--- src/rtl/pwm_frame_gen.sv ---
// Parses (address, data) byte pairs from the SPI receive path into register writes and drives a
// 256-step PWM whose duty/enable/invert settings are loaded only at period boundaries.
module pwm_frame_gen #(
  parameter int unsigned CLK_HZ         = 48_000_000,
  parameter int unsigned PWM_HZ         = 400,
  parameter int unsigned STEP_DIV       = CLK_HZ / (PWM_HZ * 256),
  parameter int unsigned TIMEOUT_CYCLES = 48_000
) (
  input  logic       CLK,
  input  logic       rst,
  input  logic       rx_valid,
  input  logic [7:0] rx_data,
  output logic       pwm_out,
  output logic       period_start,
  output logic       err,
  output logic [7:0] duty_q
);

  localparam int unsigned PW = (STEP_DIV > 1) ? $clog2(STEP_DIV) : 1;
  localparam int unsigned TW = (TIMEOUT_CYCLES > 1) ? $clog2(TIMEOUT_CYCLES) : 1;
  localparam logic [PW-1:0] PreMax = PW'(STEP_DIV - 1);
  localparam logic [TW-1:0] TmoMax = TW'(TIMEOUT_CYCLES - 1);

  typedef enum logic {StAddr, StData} state_e;

  state_e        state_q, state_d;
  logic [TW-1:0] tmo_q, tmo_d;
  logic [7:0]    addr_q, addr_d;
  logic [7:0]    duty_sh_q, duty_sh_d;
  logic          en_sh_q, en_sh_d, inv_sh_q, inv_sh_d;
  logic          err_d;

  logic [PW-1:0] pre_q, pre_d;
  logic [7:0]    step_q, step_d;
  logic [7:0]    duty_d;
  logic          en_q, en_d, inv_q, inv_d;
  logic          pre_wrap, load;
  logic          pwm_d, pstart_d;

  // Frame parser: a data byte coinciding with timeout expiry is still accepted.
  always_comb begin
    state_d   = state_q;
    tmo_d     = tmo_q;
    addr_d    = addr_q;
    duty_sh_d = duty_sh_q;
    en_sh_d   = en_sh_q;
    inv_sh_d  = inv_sh_q;
    err_d     = 1'b0;
    unique case (state_q)
      StAddr: begin
        if (rx_valid) begin
          addr_d  = rx_data;
          tmo_d   = '0;
          state_d = StData;
        end
      end
      StData: begin
        tmo_d = tmo_q + TW'(1);
        if (rx_valid) begin
          state_d = StAddr;
          case (addr_q)
            8'h00: duty_sh_d = rx_data;
            8'h01: begin
              en_sh_d  = rx_data[0];
              inv_sh_d = rx_data[1];
            end
            default: err_d = 1'b1;
          endcase
        end else if (tmo_q == TmoMax) begin
          state_d = StAddr;
        end
      end
    endcase
  end

  // PWM core; outputs are computed from next-state values so they align with their step.
  always_comb begin
    pre_wrap = (pre_q == PreMax);
    pre_d    = pre_wrap ? '0 : pre_q + PW'(1);
    step_d   = pre_wrap ? step_q + 8'd1 : step_q;
    load     = pre_wrap && (step_q == 8'hFF);
    duty_d   = load ? duty_sh_q : duty_q;
    en_d     = load ? en_sh_q : en_q;
    inv_d    = load ? inv_sh_q : inv_q;
    pwm_d    = en_d & ((step_d < duty_d) ^ inv_d);
    pstart_d = (pre_d == '0) && (step_d == 8'd0);
  end

  always_ff @(posedge CLK) begin
    if (rst) begin
      state_q      <= StAddr;
      tmo_q        <= '0;
      addr_q       <= 8'h00;
      duty_sh_q    <= 8'h00;
      en_sh_q      <= 1'b1;
      inv_sh_q     <= 1'b0;
      err          <= 1'b0;
      pre_q        <= '0;
      step_q       <= 8'h00;
      duty_q       <= 8'h00;
      en_q         <= 1'b1;
      inv_q        <= 1'b0;
      pwm_out      <= 1'b0;
      // Reset state is step 0 / pre 0, so the first cycle out of reset opens a period.
      period_start <= 1'b1;
    end else begin
      state_q      <= state_d;
      tmo_q        <= tmo_d;
      addr_q       <= addr_d;
      duty_sh_q    <= duty_sh_d;
      en_sh_q      <= en_sh_d;
      inv_sh_q     <= inv_sh_d;
      err          <= err_d;
      pre_q        <= pre_d;
      step_q       <= step_d;
      duty_q       <= duty_d;
      en_q         <= en_d;
      inv_q        <= inv_d;
      pwm_out      <= pwm_d;
      period_start <= pstart_d;
    end
  end

endmodule

--- config.mk ---
export PLATFORM = asap7
export DESIGN_NAME = pwm_frame_gen
export DESIGN_NICKNAME = d
export VERILOG_FILES = /design/src/rtl/pwm_frame_gen.sv
export SDC_FILE = /design/constraint.sdc
export NUM_CORES = 1
export LEC_CHECK = 0
export ABC_AREA = 1
export BUFFER_PORTS_ARGS = -buffer_cell BUFx2_ASAP7_75t_R
export CAP_MARGIN = 20
export CORE_MARGIN = 1.5
export CORE_UTILIZATION = 35
export CORNER = TC
export DETAILED_ROUTE_END_ITERATION = 16
export PLACE_DENSITY = 0.65
export SETUP_SLACK_MARGIN = 2.0
export SLEW_MARGIN = 5
export SYNTH_ARGS = -nofsm -noshare
export SYNTH_HDL_FRONTEND = slang
export SYNTH_SLANG_ARGS = --single-unit
export TNS_END_PERCENT = 100
--- constraint.sdc ---
# times in ps, capacitances in fF
create_clock -name CLK -period 370 [get_ports CLK]
set_input_delay 0 -clock CLK [delete_from_list [all_inputs] [get_ports CLK]]
set_output_delay 0 -clock CLK [all_outputs]
set_load 10 [all_outputs]
=== After elaboration in Yosys (flattened, before gate mapping) ===
Cells that the tools add are included.

* Add/subtract/negate cells: 3
* $lt $le $gt $ge: 1
* Eq/ne operators: 5
* Muxes and demuxes: 12
* Bitwise gates (word level): 4
* Reductions and logical operators: 10

{| class="wikitable"
|+ Operator list
! operator !! count
|-
| 16-bit one-hot mux with 2 select lines || 1
|-
| 16-bit by 1-bit adder with 16-bit output, second input constant || 1
|-
| 16-bit == test, second input constant || 1
|-
| 8-bit zero test || 2
|-
| 16-bit two-way mux || 1
|-
| 8-bit two-way mux || 2
|-
| 9-bit by 1-bit adder with 9-bit output, second input constant || 1
|-
| 9-bit == test, second input constant || 1
|-
| 9-bit zero test || 1
|-
| 9-bit two-way mux || 1
|-
| 8-bit by 1-bit adder with 8-bit output, second input constant || 1
|-
| 8-bit by 1-bit == test with 1-bit output, second input constant || 1
|-
| 8-bit == test, second input constant || 1
|-
| 8-bit less-than comparator || 1
|-
| 1-bit two-way mux || 6
|-
| 3-bit AND reduction || 2
|-
| 3-bit OR reduction || 1
|-
| 1-bit logical AND || 2
|-
| 2-bit inequality test, second input constant || 1
|-
| 1-bit inverter || 2
|-
| 1-bit one-hot mux with 2 select lines || 1
|-
| 2-bit AND reduction || 1
|-
| 2-bit OR reduction || 1
|-
| 1-bit bitwise AND || 1
|-
| 1-bit XOR || 1
|}

* Register bits: 65
* Input bits: 11
* Output and inout port bits: 11
* Word-level logic and storage cells: 49

=== Logic depth before layout (Yosys ltp) ===
Gate-level depths: netlist (run 1).

* Word-level depth: 6
* Gate-level depth with buffers: 14
* Depth with buffers taken out: 14

=== Worst setup path before layout (run 1) ===
OpenSTA, ideal clock, no wires.

* Path kind: register to register
* From: reg step_q[0]
* To: reg pwm_out
* Library setup time: 20.8 ps
* Data arrival time: 319.2 ps
* Data required time: 349.2 ps
* Setup slack: 30.0 ps
* Stages on the path, launching flop included: 13
* Buffers on the path: 0
* Period minus slack after synthesis: 340.0 ps
* Cells stage by stage: DFFHQNx1 -> NOR2x2 -> NAND2x2 -> NOR2x2 -> NAND2x2 -> OAI21x1 -> NAND2x2 -> OAI21x1 -> NAND2x1 -> NOR2x2 -> NAND3x1 -> NAND3x1 -> AOI21x1

* Cells in the longest elaborated chain, start to end: 6
* Elaborated cells on any way between the ends: 10
* Classes of those cells: add/sub (1); order compare (1); eq/ne (1); mux (4); bitwise (2); reduce/logical (1)

{| class="wikitable"
|+ RTL lines
! item !! RTL line !! source
|-
| start: declaration || 34 || <nowiki>logic [7:0] step_q, step_d;</nowiki>
|-
| start signal: assignment || 115 || <nowiki>step_q <= step_d;</nowiki>
|-
| branches (longest 5 deep; another with 8-bit by 1-bit adder with 8-bit output) || - ||
|-
| 1-bit bitwise AND * || 85 || <nowiki>pwm_d = en_d & ((step_d < duty_d) ^ inv_d);</nowiki>
|-
| end signal: assignment || 119 || <nowiki>pwm_out <= pwm_d;</nowiki>
|-
| end: declaration || 13 || <nowiki>output logic pwm_out,</nowiki>
|}

Every way passes the cells marked *.
A chain may end at the register's enable or synchronous reset.

=== Worst setup path after layout (run 1) ===
* From: reg pre_q[0]
* To: reg pwm_out

* Cells in the longest elaborated chain, start to end: 6
* Elaborated cells on any way between the ends: 9
* Classes of those cells: order compare (1); eq/ne (1); mux (4); bitwise (2); reduce/logical (1)

{| class="wikitable"
|+ RTL lines
! item !! RTL line !! source
|-
| start: declaration || 33 || <nowiki>logic [PW-1:0] pre_q, pre_d;</nowiki>
|-
| start signal: assignment || 114 || <nowiki>pre_q <= pre_d;</nowiki>
|-
| 9-bit == test * || 78 || <nowiki>pre_wrap = (pre_q == PreMax);</nowiki>
|-
| 1-bit logical AND || 81 || <nowiki>load = pre_wrap && (step_q == 8'hFF);</nowiki>
|-
| 8-bit two-way mux || 82 || <nowiki>duty_d = load ? duty_sh_q : duty_q;</nowiki>
|-
| 8-bit less-than comparator || 85 ||
|-
| 1-bit XOR || 85 ||
|-
| 1-bit bitwise AND * || 85 ||
|}

Every way passes the cells marked *; elsewhere a longest branch is shown, timed or not.

==> impl_metrics.toml, run 1 <==
[status]
status = "complete, no violations"

[cts]
cts_buffers = 9
clk_pin_slew_ps = 23
cts_sinks = 65
cts_tree = "done"
root_buffer = "BUFx4"
htree_levels = 3
clk_path_buf_depth = 2
clk_latency_ps = 63
ctsResizeCount = 0

[routing]
viasPerCell = 5.85
dr.pass1.iters = 3
ant_nets = 0
vias = 3407
totalWireLength_um = 897
drc_errors = 0
drtIter0Drc = 24
avgRoutedWirePerCell_um = 1.54

[global_routing]
grt.overflow.total = 0
grt_use_total_pct = 5.11
grt_max_degree = 34
grt_pass1_wl_um = 1520
first_global_vias = 3303

[layout]
diodes = 0
drive_gt1_share_pct = 32.9
n_fill_cell = 711
area_growth_pct = 17.8
fin_cells = 582
fin_nets = 498

[hold_path]
min_path_type = "in -> reg"

[critical_path]
crit_arrival_ps = 408
crit_fanout = 8
end_kind = "flip-flop"
cp_data_required_time_ps = 428
startpoint_type = "flip-flop"
path_class = "reg -> reg"

[floorplan]
die_x_um = 15.3
core_sq_um = 149
initial_utilization_pct = 35.4
die_area_sq_um = 233
fp.dieH_um = 15.3
io_pins = 22
rows = 45

[synth]
syn_area_sq_um = 52.8
yosys-top-cells-area = "DFFHQNx1 (36%), NOR2x1 (9.5%), NAND2x1 (7.0%)"
synth_flop_cell = "DFFHQNx1"
async_flop_share_pct = 0
synth_top_area_share_pct = 35.9
synth.most_common_cell = "DFFHQNx1"
ys_seq_elements = 65
synthCells = 414
synthesis.nets = 425
synth_area_per_cell_sq_um = 0.127
synthTopCellsByCount = "DFFHQNx1 (65), INVx1 (58), NOR2x1 (57), NAND2x1 (42), OAI21x1 (27)"
synth-seq-area-share_pct = 35.9
yosys_warnings = 1
post_synth_num_cell_types = 31
synth_top_area_cell = "DFFHQNx1"

[timing]
tns_ps = 0
fin_crit_sh_pct = 94.7
whs_ps = 3.40
setup_violations = 0
fin_skew_ps = 4.44
min_period_ps = 350
setup_slack_ps = 19.8
rsz0062_at_grt = "false"
final-max-slew-violation-count = 0
max_slew_margin_pct = 58.0
worstMarginPinSlew_ps = 134
hold_viol_final = 0
max_freq_mhz = 2860

[placed_design]
dp.final_hpwl_um = 678
placed_cells = 527
io_buffers = 21
pre_cts_slack_ps = 2.21
place_congestion = 0.525

[run]
max_cap_violations = 0

[power_and_ir_drop]
cellPowerDensity_mw_per_mm2 = 6860
vdd_drop_max_mv = 2.63
p_leak_nw = 57.9
worst max-delay path, stage by stage (launching register included):
cell and delay (ps):
DFFHQNx1 69, NOR2x2 28, NAND3x2 32, NOR2x2 30, BUFx3 34, NAND3x1 22
NAND2x2 19, XOR2x2 41, NOR2x1 12, NAND2x1 16, NOR2x1 14, OAI21x1 14
AOI21x1 11
worst paths after layout:
check | slack (ps) | depth (start not counted) | end | from
setup / recovery | 20 | 12 | pwm_out$_SDFF_PP0_ | pre_q[0]$_SDFF_PP0_
hold / removal | 3 | 4 | addr_q[7]$_SDFFE_PP0P_ | rx_data[7]
setup reg to reg | 20 | 12 | pwm_out$_SDFF_PP0_ | pre_q[0]$_SDFF_PP0_
hold reg to reg | 52 | 1 | addr_q[1]$_SDFFE_PP0P_ | addr_q[1]$_SDFFE_PP0P_
sequential cells by signal, indices dropped and copies added, names as in the netlist:
name and cells:
tmo_q 16, inv_sh_q 1, en_q 1, period_start 1, pwm_out 1, pre_q 9
addr_q 8, duty_sh_q 8, state_q 1, step_q 8, en_sh_q 1, duty_q 8
err 1, inv_q 1
through the flow:
stage                     power [mW]  area, sq um  utilization (%)
after global routing           0.439         62.2             41.7
after detailed placement       0.251         57.1             38.3
after floorplan                0.246         52.8                -
after CTS                      0.430         61.7             41.4
final                          0.427         62.2             41.7
after global placement         0.251         57.1             38.3
report_power, final:
part,internal (mW),leakage [nW],switching [mW]
sequential,0.212,14.3,0.00415
combinational,0.0148,40.8,0.0175
clock,0.101,2.75,0.0770
cell type report:
cell class | instances | area [sq um] | share of cell area (%)
multi-input combinational | 274 | 29.8 | 48.0
sequential | 65 | 19.0 | 30.5
timing repair buffer | 74 | 5.83 | 9.38
inverter | 63 | 2.83 | 4.55
tap | 90 | 2.62 | 4.22
clock buffer | 14 | 1.91 | 3.07
clock inverter | 2 | 0.175 | 0.281
per-layer routing:
layer  GRT usage (%)  part of all wire [%]  wire, um
M2              11.1                    42       375
M3              10.2                    50       450
M4              2.04                   5.0        45
M5              1.46                   2.9        26
M6                 0                     0         0
M7                 0                     0         0
kinds of logic (layout without fill, tap and decap cells):
logic type | count (synthesis) | in the layout | synth area share [%]
buffers and inverters | 75 | 153 | 7.52
and+or+nand+nor | 184 | 184 | 36.2
DFF | 65 | 65 | 35.9
AOI/OAI and AO/OA | 80 | 80 | 17.2
xor gates and xnor gates | 10 | 10 | 3.10
cells in the final DEF (no fill, tap or decap), types with 2 or more instances in the layout:
cell      count
AND5x1        4
NOR2x1       57
NAND2x1      42
OA21x2        5
BUFx10        2
OR3x1         8
BUFx6f        2
AO21x1       12
AND4x1        3
BUFx2        54
BUFx3        20
DFFHQNx1     65
AOI21x1      18
BUFx4         9
NAND3x1       8
AND2x2       17
NOR3x1        4
OA211x2      15
NOR2x2        7
AND3x1       18
OAI21x1      27
NAND3x2       4
INVx1        58
NAND2x2       9
AOI211x1      3
XOR2x2        7
INVx2         5
timing repair:
action                     4_1_cts  5_1_grt
pin swaps                        1        3
setup buffers                    3        5
hold buffers                    31        0
setup endpoints to repair        1        1
hold endpoints to repair        34        0
Power figures use the tool's default switching activity.
==> run 2: changes to the inputs <==
--- a/config.mk
+++ b/config.mk
@@ -8,7 +8,6 @@
 export ABC_AREA = 1
 export BUFFER_PORTS_ARGS = -buffer_cell BUFx2_ASAP7_75t_R
 export CAP_MARGIN = 20
-export CORE_MARGIN = 1.5
 export CORE_UTILIZATION = 35
 export CORNER = TC
 export DETAILED_ROUTE_END_ITERATION = 16
==> run 2 against run 1 <==
Final area grew 1.1%. Critical endpoint unchanged. Count of clock-buffer cells in the layout is the same. Largest cell class unchanged. Maximum frequency shrank 1.0%. Flip-flop and latch count is the same. Register-to-register slack lost 4 ps. Core utilization grew 0.64 points. Combinational power grew 2%. Via count grew 1.1%. Highest routed layer unchanged. Final cell count grew 0.34%.
==> impl_metrics.toml, run 2 (synthesis gave the netlist of run 1 again) <==
[routing]
vias = 3444
dr_wl_m3_um = 441
avgRoutedWirePerCell_um = 1.54
dr.pass1.iters = 4
wl_m4_um = 55
ant_nets = 0
wl_m2_um = 373
drtIter0Drc = 50
totalWireLength_um = 897
drc_errors = 0
viasPerCell = 5.90

[timing]
min_period_ps = 354
whs_ps = 3.75
max_slew_margin_pct = 52.3
hold_viol_final = 0
fin_skew_ps = 3.81
max_freq_mhz = 2830
tns_ps = 0
rsz0062_at_grt = "false"
worstMarginPinSlew_ps = 153
setup_slack_ps = 16.2
fin_crit_sh_pct = 95.6
final-max-slew-violation-count = 0
setup_violations = 0

[power_and_ir_drop]
combPwrFrac_pct = 7.2
finalPower_uw = 460
clkPwrFrac_pct = 45.9
power_frac_seq_pct = 47.0
p_leak_nw = 59.0
vdd_drop_max_mv = 2.57
swShare_pct = 22.8
p_sw_uw = 105
p_int_uw = 355
cellPowerDensity_mw_per_mm2 = 7330

[cts]
clk_path_buf_depth = 2
cts_tree = "done"
htree_levels = 3
clk_pin_slew_ps = 23
cts_buffers = 9
cts_sinks = 65
clk_latency_ps = 63
root_buffer = "BUFx4"

[critical_path]
crit_buf_inv = 2
reg2reg_from = "pre_q[2]$_SDFF_PP0_"
rr_endpoint = "pwm_out$_SDFF_PP0_"
crit_fanout = 8
crit_family = "simple AND/OR/NAND/NOR gates"
cp_data_required_time_ps = 421
crit_arrival_ps = 405
slowest_delay_ps = 66
reg2reg_setup_slack_ps = 16
reg2reg_depth = 12
crit_slowest_cell = "DFFHQNx1"
startpoint_type = "flip-flop"
path_class = "reg -> reg"
end_kind = "flip-flop"
path_cells = "INVx2 -> OR3x2 -> NOR2x2 -> BUFx6f -> NAND2x1 -> NAND2x1 -> NOR2x1 -> NOR2x1 -> OAI21x1 -> NAND3x1 -> NAND3x1 -> AOI21x1"

[status]
status = "complete, no violations"

[placed_design]
dp.final_hpwl_um = 663
pre_cts_slack_ps = 10.4
place_area_sq_um = 57.0
io_buffers = 21
place_congestion = 0.513
placed_cells = 526

[global_routing]
grt_use_total_pct = 5.67
grt_max_degree = 31
grt_pass1_wl_um = 1510
grt.overflow.total = 0
first_global_vias = 3372

[layout]
diodes = 0
largest_reg_flops = 16
final_area_sq_um = 62.8
fin_cells = 584
regMostFlops = "tmo_q"
layout_commonest_cell = "DFFHQNx1"
largestRegisters = "tmo_q (16), pre_q (9)"
finish.utilization_pct = 42.4
area_growth_pct = 19.1
drive_gt1_share_pct = 33.2
fin_nets = 500
layout_common_cells = "DFFHQNx1 (65), INVx1 (58), NOR2x1 (57), BUFx2 (57), NAND2x1 (42)"

[floorplan]
io_pins = 22
core_sq_um = 148
die_x_um = 14.3
fp.dieH_um = 14.3
initial_utilization_pct = 35.6
rows = 45
die_area_sq_um = 204

[run]
max_cap_violations = 0

[hold_path]
whs_path_depth = 4
min_path_type = "in -> reg"
holdPathEnd = "duty_sh_q[2]$_SDFFE_PP0P_"
hold_start = "rx_data[2]"
## run 2: worst max path at each step
stage | startpoint | endpoint | slack [ps] | cells past startpoint
global route | pre_q[2]$_SDFF_PP0_ | pwm_out$_SDFF_PP0_ | 2 | 13
floorplan | step_q[0]$_SDFF_PP0_ | pwm_out$_SDFF_PP0_ | 30 | 12
detailed placement | pre_q[0]$_SDFF_PP0_ | pwm_out$_SDFF_PP0_ | 10 | 12
global placement | pre_q[0]$_SDFF_PP0_ | pwm_out$_SDFF_PP0_ | 13 | 12
CTS | pre_q[0]$_SDFF_PP0_ | pwm_out$_SDFF_PP0_ | 11 | 12
finish | pre_q[2]$_SDFF_PP0_ | pwm_out$_SDFF_PP0_ | 16 | 12
## run 2: layout make-up
cell class | count | area (sq um)
clock buffer | 14 | 2.32
clock inverter | 2 | 0.219
fill | 672 | 85.5
inverter | 63 | 2.83
multi-input combinational | 274 | 29.8
sequential | 65 | 19.0
tap | 90 | 2.62
timing repair buffer | 76 | 6.05
## run 2: metal layers
| layer | up-vias | track usage, % | part of all wire (%) |
|---|---|---|---|
| M5 | 0 | 1.85 | 2.9 |
| M6 | 0 | 0 | 0 |
| M4 | 27 | 2.24 | 6.1 |
| M7 | - | 0 | 0 |
| M1 | 1473 | - | - |
| M3 | 107 | 10.9 | 49 |
| M2 | 1837 | 12.7 | 42 |
## run 2: power groups by stage
stage	logic (mW)	registers, mW	clock network (mW)
6_report	0.0330	0.216	0.211
5_1_grt	0.0347	0.216	0.220
4_1_cts	0.0324	0.216	0.214
3_5_place_dp	0.0263	0.225	0
3_3_place_gp	0.0262	0.225	0
2_1_floorplan	0.0215	0.224	0
## run 2: worst min-delay path, delay by kind of cell
family / cells / cell delay [ps]
buffers and inverters: 3 / 51
AOI/OAI and AO/OA: 1 / 31
## run 2: timing repair
| action | in CTS | in global routing |
|---|---|---|
| hold buffers | 32 | 4 |
| resized for setup | 0 | 0 |
| hold endpoints to repair | 33 | 4 |
| endpoints found under the setup margin | 0 | 1 |
| setup buffers | 0 | 6 |
==> run 3: changes to the inputs <==
--- a/config.mk
+++ b/config.mk
@@ -11,6 +11,7 @@
 export CORE_UTILIZATION = 35
 export CORNER = TC
 export DETAILED_ROUTE_END_ITERATION = 16
+export GPL_TIMING_DRIVEN = 0
 export PLACE_DENSITY = 0.65
 export SETUP_SLACK_MARGIN = 2.0
 export SLEW_MARGIN = 5
==> run 3 against run 2 <==
Maximum frequency decreased by 0.26%. Final area about the same. Sequential share of layout area about the same. Flip-flop and latch count unchanged. Worst hold slack got worse by 0.19 ps.
==> impl_metrics.toml, run 3 (synthesis gave the netlist of run 1 again) <==
[layout]
area_growth_pct = 19.2
largest_reg_flops = 16
fin_nets = 503
largestRegisters = "tmo_q (16), pre_q (9)"
diodes = 0
seq_area_sq_um = 19.0
regMostFlops = "tmo_q"
n_fill_cell = 731
multi_input_area_sq_um = 29.8
layout_common_cells = "BUFx2 (65), DFFHQNx1 (65), INVx1 (58)"
final_area_sq_um = 62.9
drive_gt1_share_pct = 33.6

[hold_path]
min_path_type = "in -> reg"

[cts]
cts_sinks = 65
clk_path_buf_depth = 2
clk_latency_ps = 64
cts_buffers = 9
clk_pin_slew_ps = 23
htree_levels = 3
cts_tree = "done"
ctsResizeCount = 0
root_buffer = "BUFx4"

[global_routing]
grt_use_total_pct = 5.88
first_global_vias = 3388
grt.overflow.total = 0
grt_max_degree = 13
grt_pass1_wl_um = 1570

[routing]
viasPerCell = 5.92
ant_nets = 0
drtIter0Drc = 72
totalWireLength_um = 936
vias = 3477
dr.pass1.iters = 4
drc_errors = 0
avgRoutedWirePerCell_um = 1.59

[critical_path]
crit_arrival_ps = 405
startpoint_type = "flip-flop"
cp_data_required_time_ps = 420
path_class = "reg -> reg"
crit_fanout = 10
end_kind = "flip-flop"

[timing]
fin_skew_ps = 4.05
final-max-slew-violation-count = 0
setup_violations = 0
worstMarginPinSlew_ps = 76.6
max_freq_mhz = 2820
max_slew_margin_pct = 76.1
fin_crit_sh_pct = 95.9
min_period_ps = 355
hold_viol_final = 0
rsz0062_at_grt = "false"

[floorplan]
rows = 45
die_area_sq_um = 204
die_x_um = 14.3
core_sq_um = 148
initial_utilization_pct = 35.6
io_pins = 22
fp.dieH_um = 14.3

[placed_design]
place_congestion = 0.528
dp.final_hpwl_um = 706
io_buffers = 20
place_area_sq_um = 56.8

[run]
max_cap_violations = 0

[power_and_ir_drop]
p_leak_nw = 58.7
cellPowerDensity_mw_per_mm2 = 7180
finalPower_uw = 452
vdd_drop_max_mv = 2.02

[status]
status = "complete, no violations"
[run 3: what timing repair did]
action,CTS,global route
cloned,0,0
setup buffers,0,12
endpoints found under the setup margin,1,2
hold buffers,32,3
hold endpoints to repair,32,3
pin swaps,1,2
[run 3: worst max-delay path, cell delays in order, from the launching register on]
cell	delay (ps)
DFFHQNx1	68
NOR2x1	29
NAND3x2	30
NOR2x2	41
BUFx12f	35
NOR2x1	18
NOR2x2	22
AOI21x1	21
AO21x1	22
AOI21x1	12
NOR2x1	12
OAI21x1	12
AOI21x1	12
[run 3: power by group]
part	internal (mW)	switching, mW	total, mW
Combinational	0.0157	0.0183	0.0341
Clock	0.118	0.0840	0.202
Sequential	0.212	0.00392	0.216
Total	0.346	0.106	0.452
[run 3: per-layer routing]
metal	track usage, %	wire length [um]	vias to the layer above
M2	13.0	395	1887
M4	2.20	48	17
M7	0	0	-
M6	0	0	0
M1	-	-	1479
M3	11.9	475	94
M5	1.43	17	0
[run 3: cell type report]
| class | count | area share [%] |
|---|---|---|
| plain buffers | 12 | 1.81 |
| clock buffers | 13 | 3.36 |
| clock inverters | 3 | 0.441 |
| repair buffers | 67 | 8.14 |
| well taps | 90 | 4.17 |
| multi-input cells | 274 | 47.4 |
| flip-flops and latches | 65 | 30.1 |
| inverters | 63 | 4.50 |
[run 3: worst paths after layout]
| check | depth (start not counted) | from | slack [ps] | end |
|---|---|---|---|---|
| max | 12 | pre_q[6]$_SDFF_PP0_ | 15 | pwm_out$_SDFF_PP0_ |
| max reg2reg | 12 | pre_q[6]$_SDFF_PP0_ | 15 | pwm_out$_SDFF_PP0_ |
| min reg2reg | 1 | addr_q[1]$_SDFFE_PP0P_ | 52 | addr_q[1]$_SDFFE_PP0P_ |
| min | 4 | rx_data[2] | 4 | duty_sh_q[2]$_SDFFE_PP0P_ |
[run 3: through the flow]
stage	std cells	util [%]	TNS [ps]	hold WS (ps)	worst slack, ps
after CTS	572	41.5	0	0.0924	3.27
final	587	42.4	0	3.56	15.3
after global routing	587	42.4	0	0.661	2.84
after detailed placement	524	38.3	-0.718	28.6	-0.718
after global placement	524	38.3	0	27.7	2.37
after floorplan	414	-	0	6.96	29.9
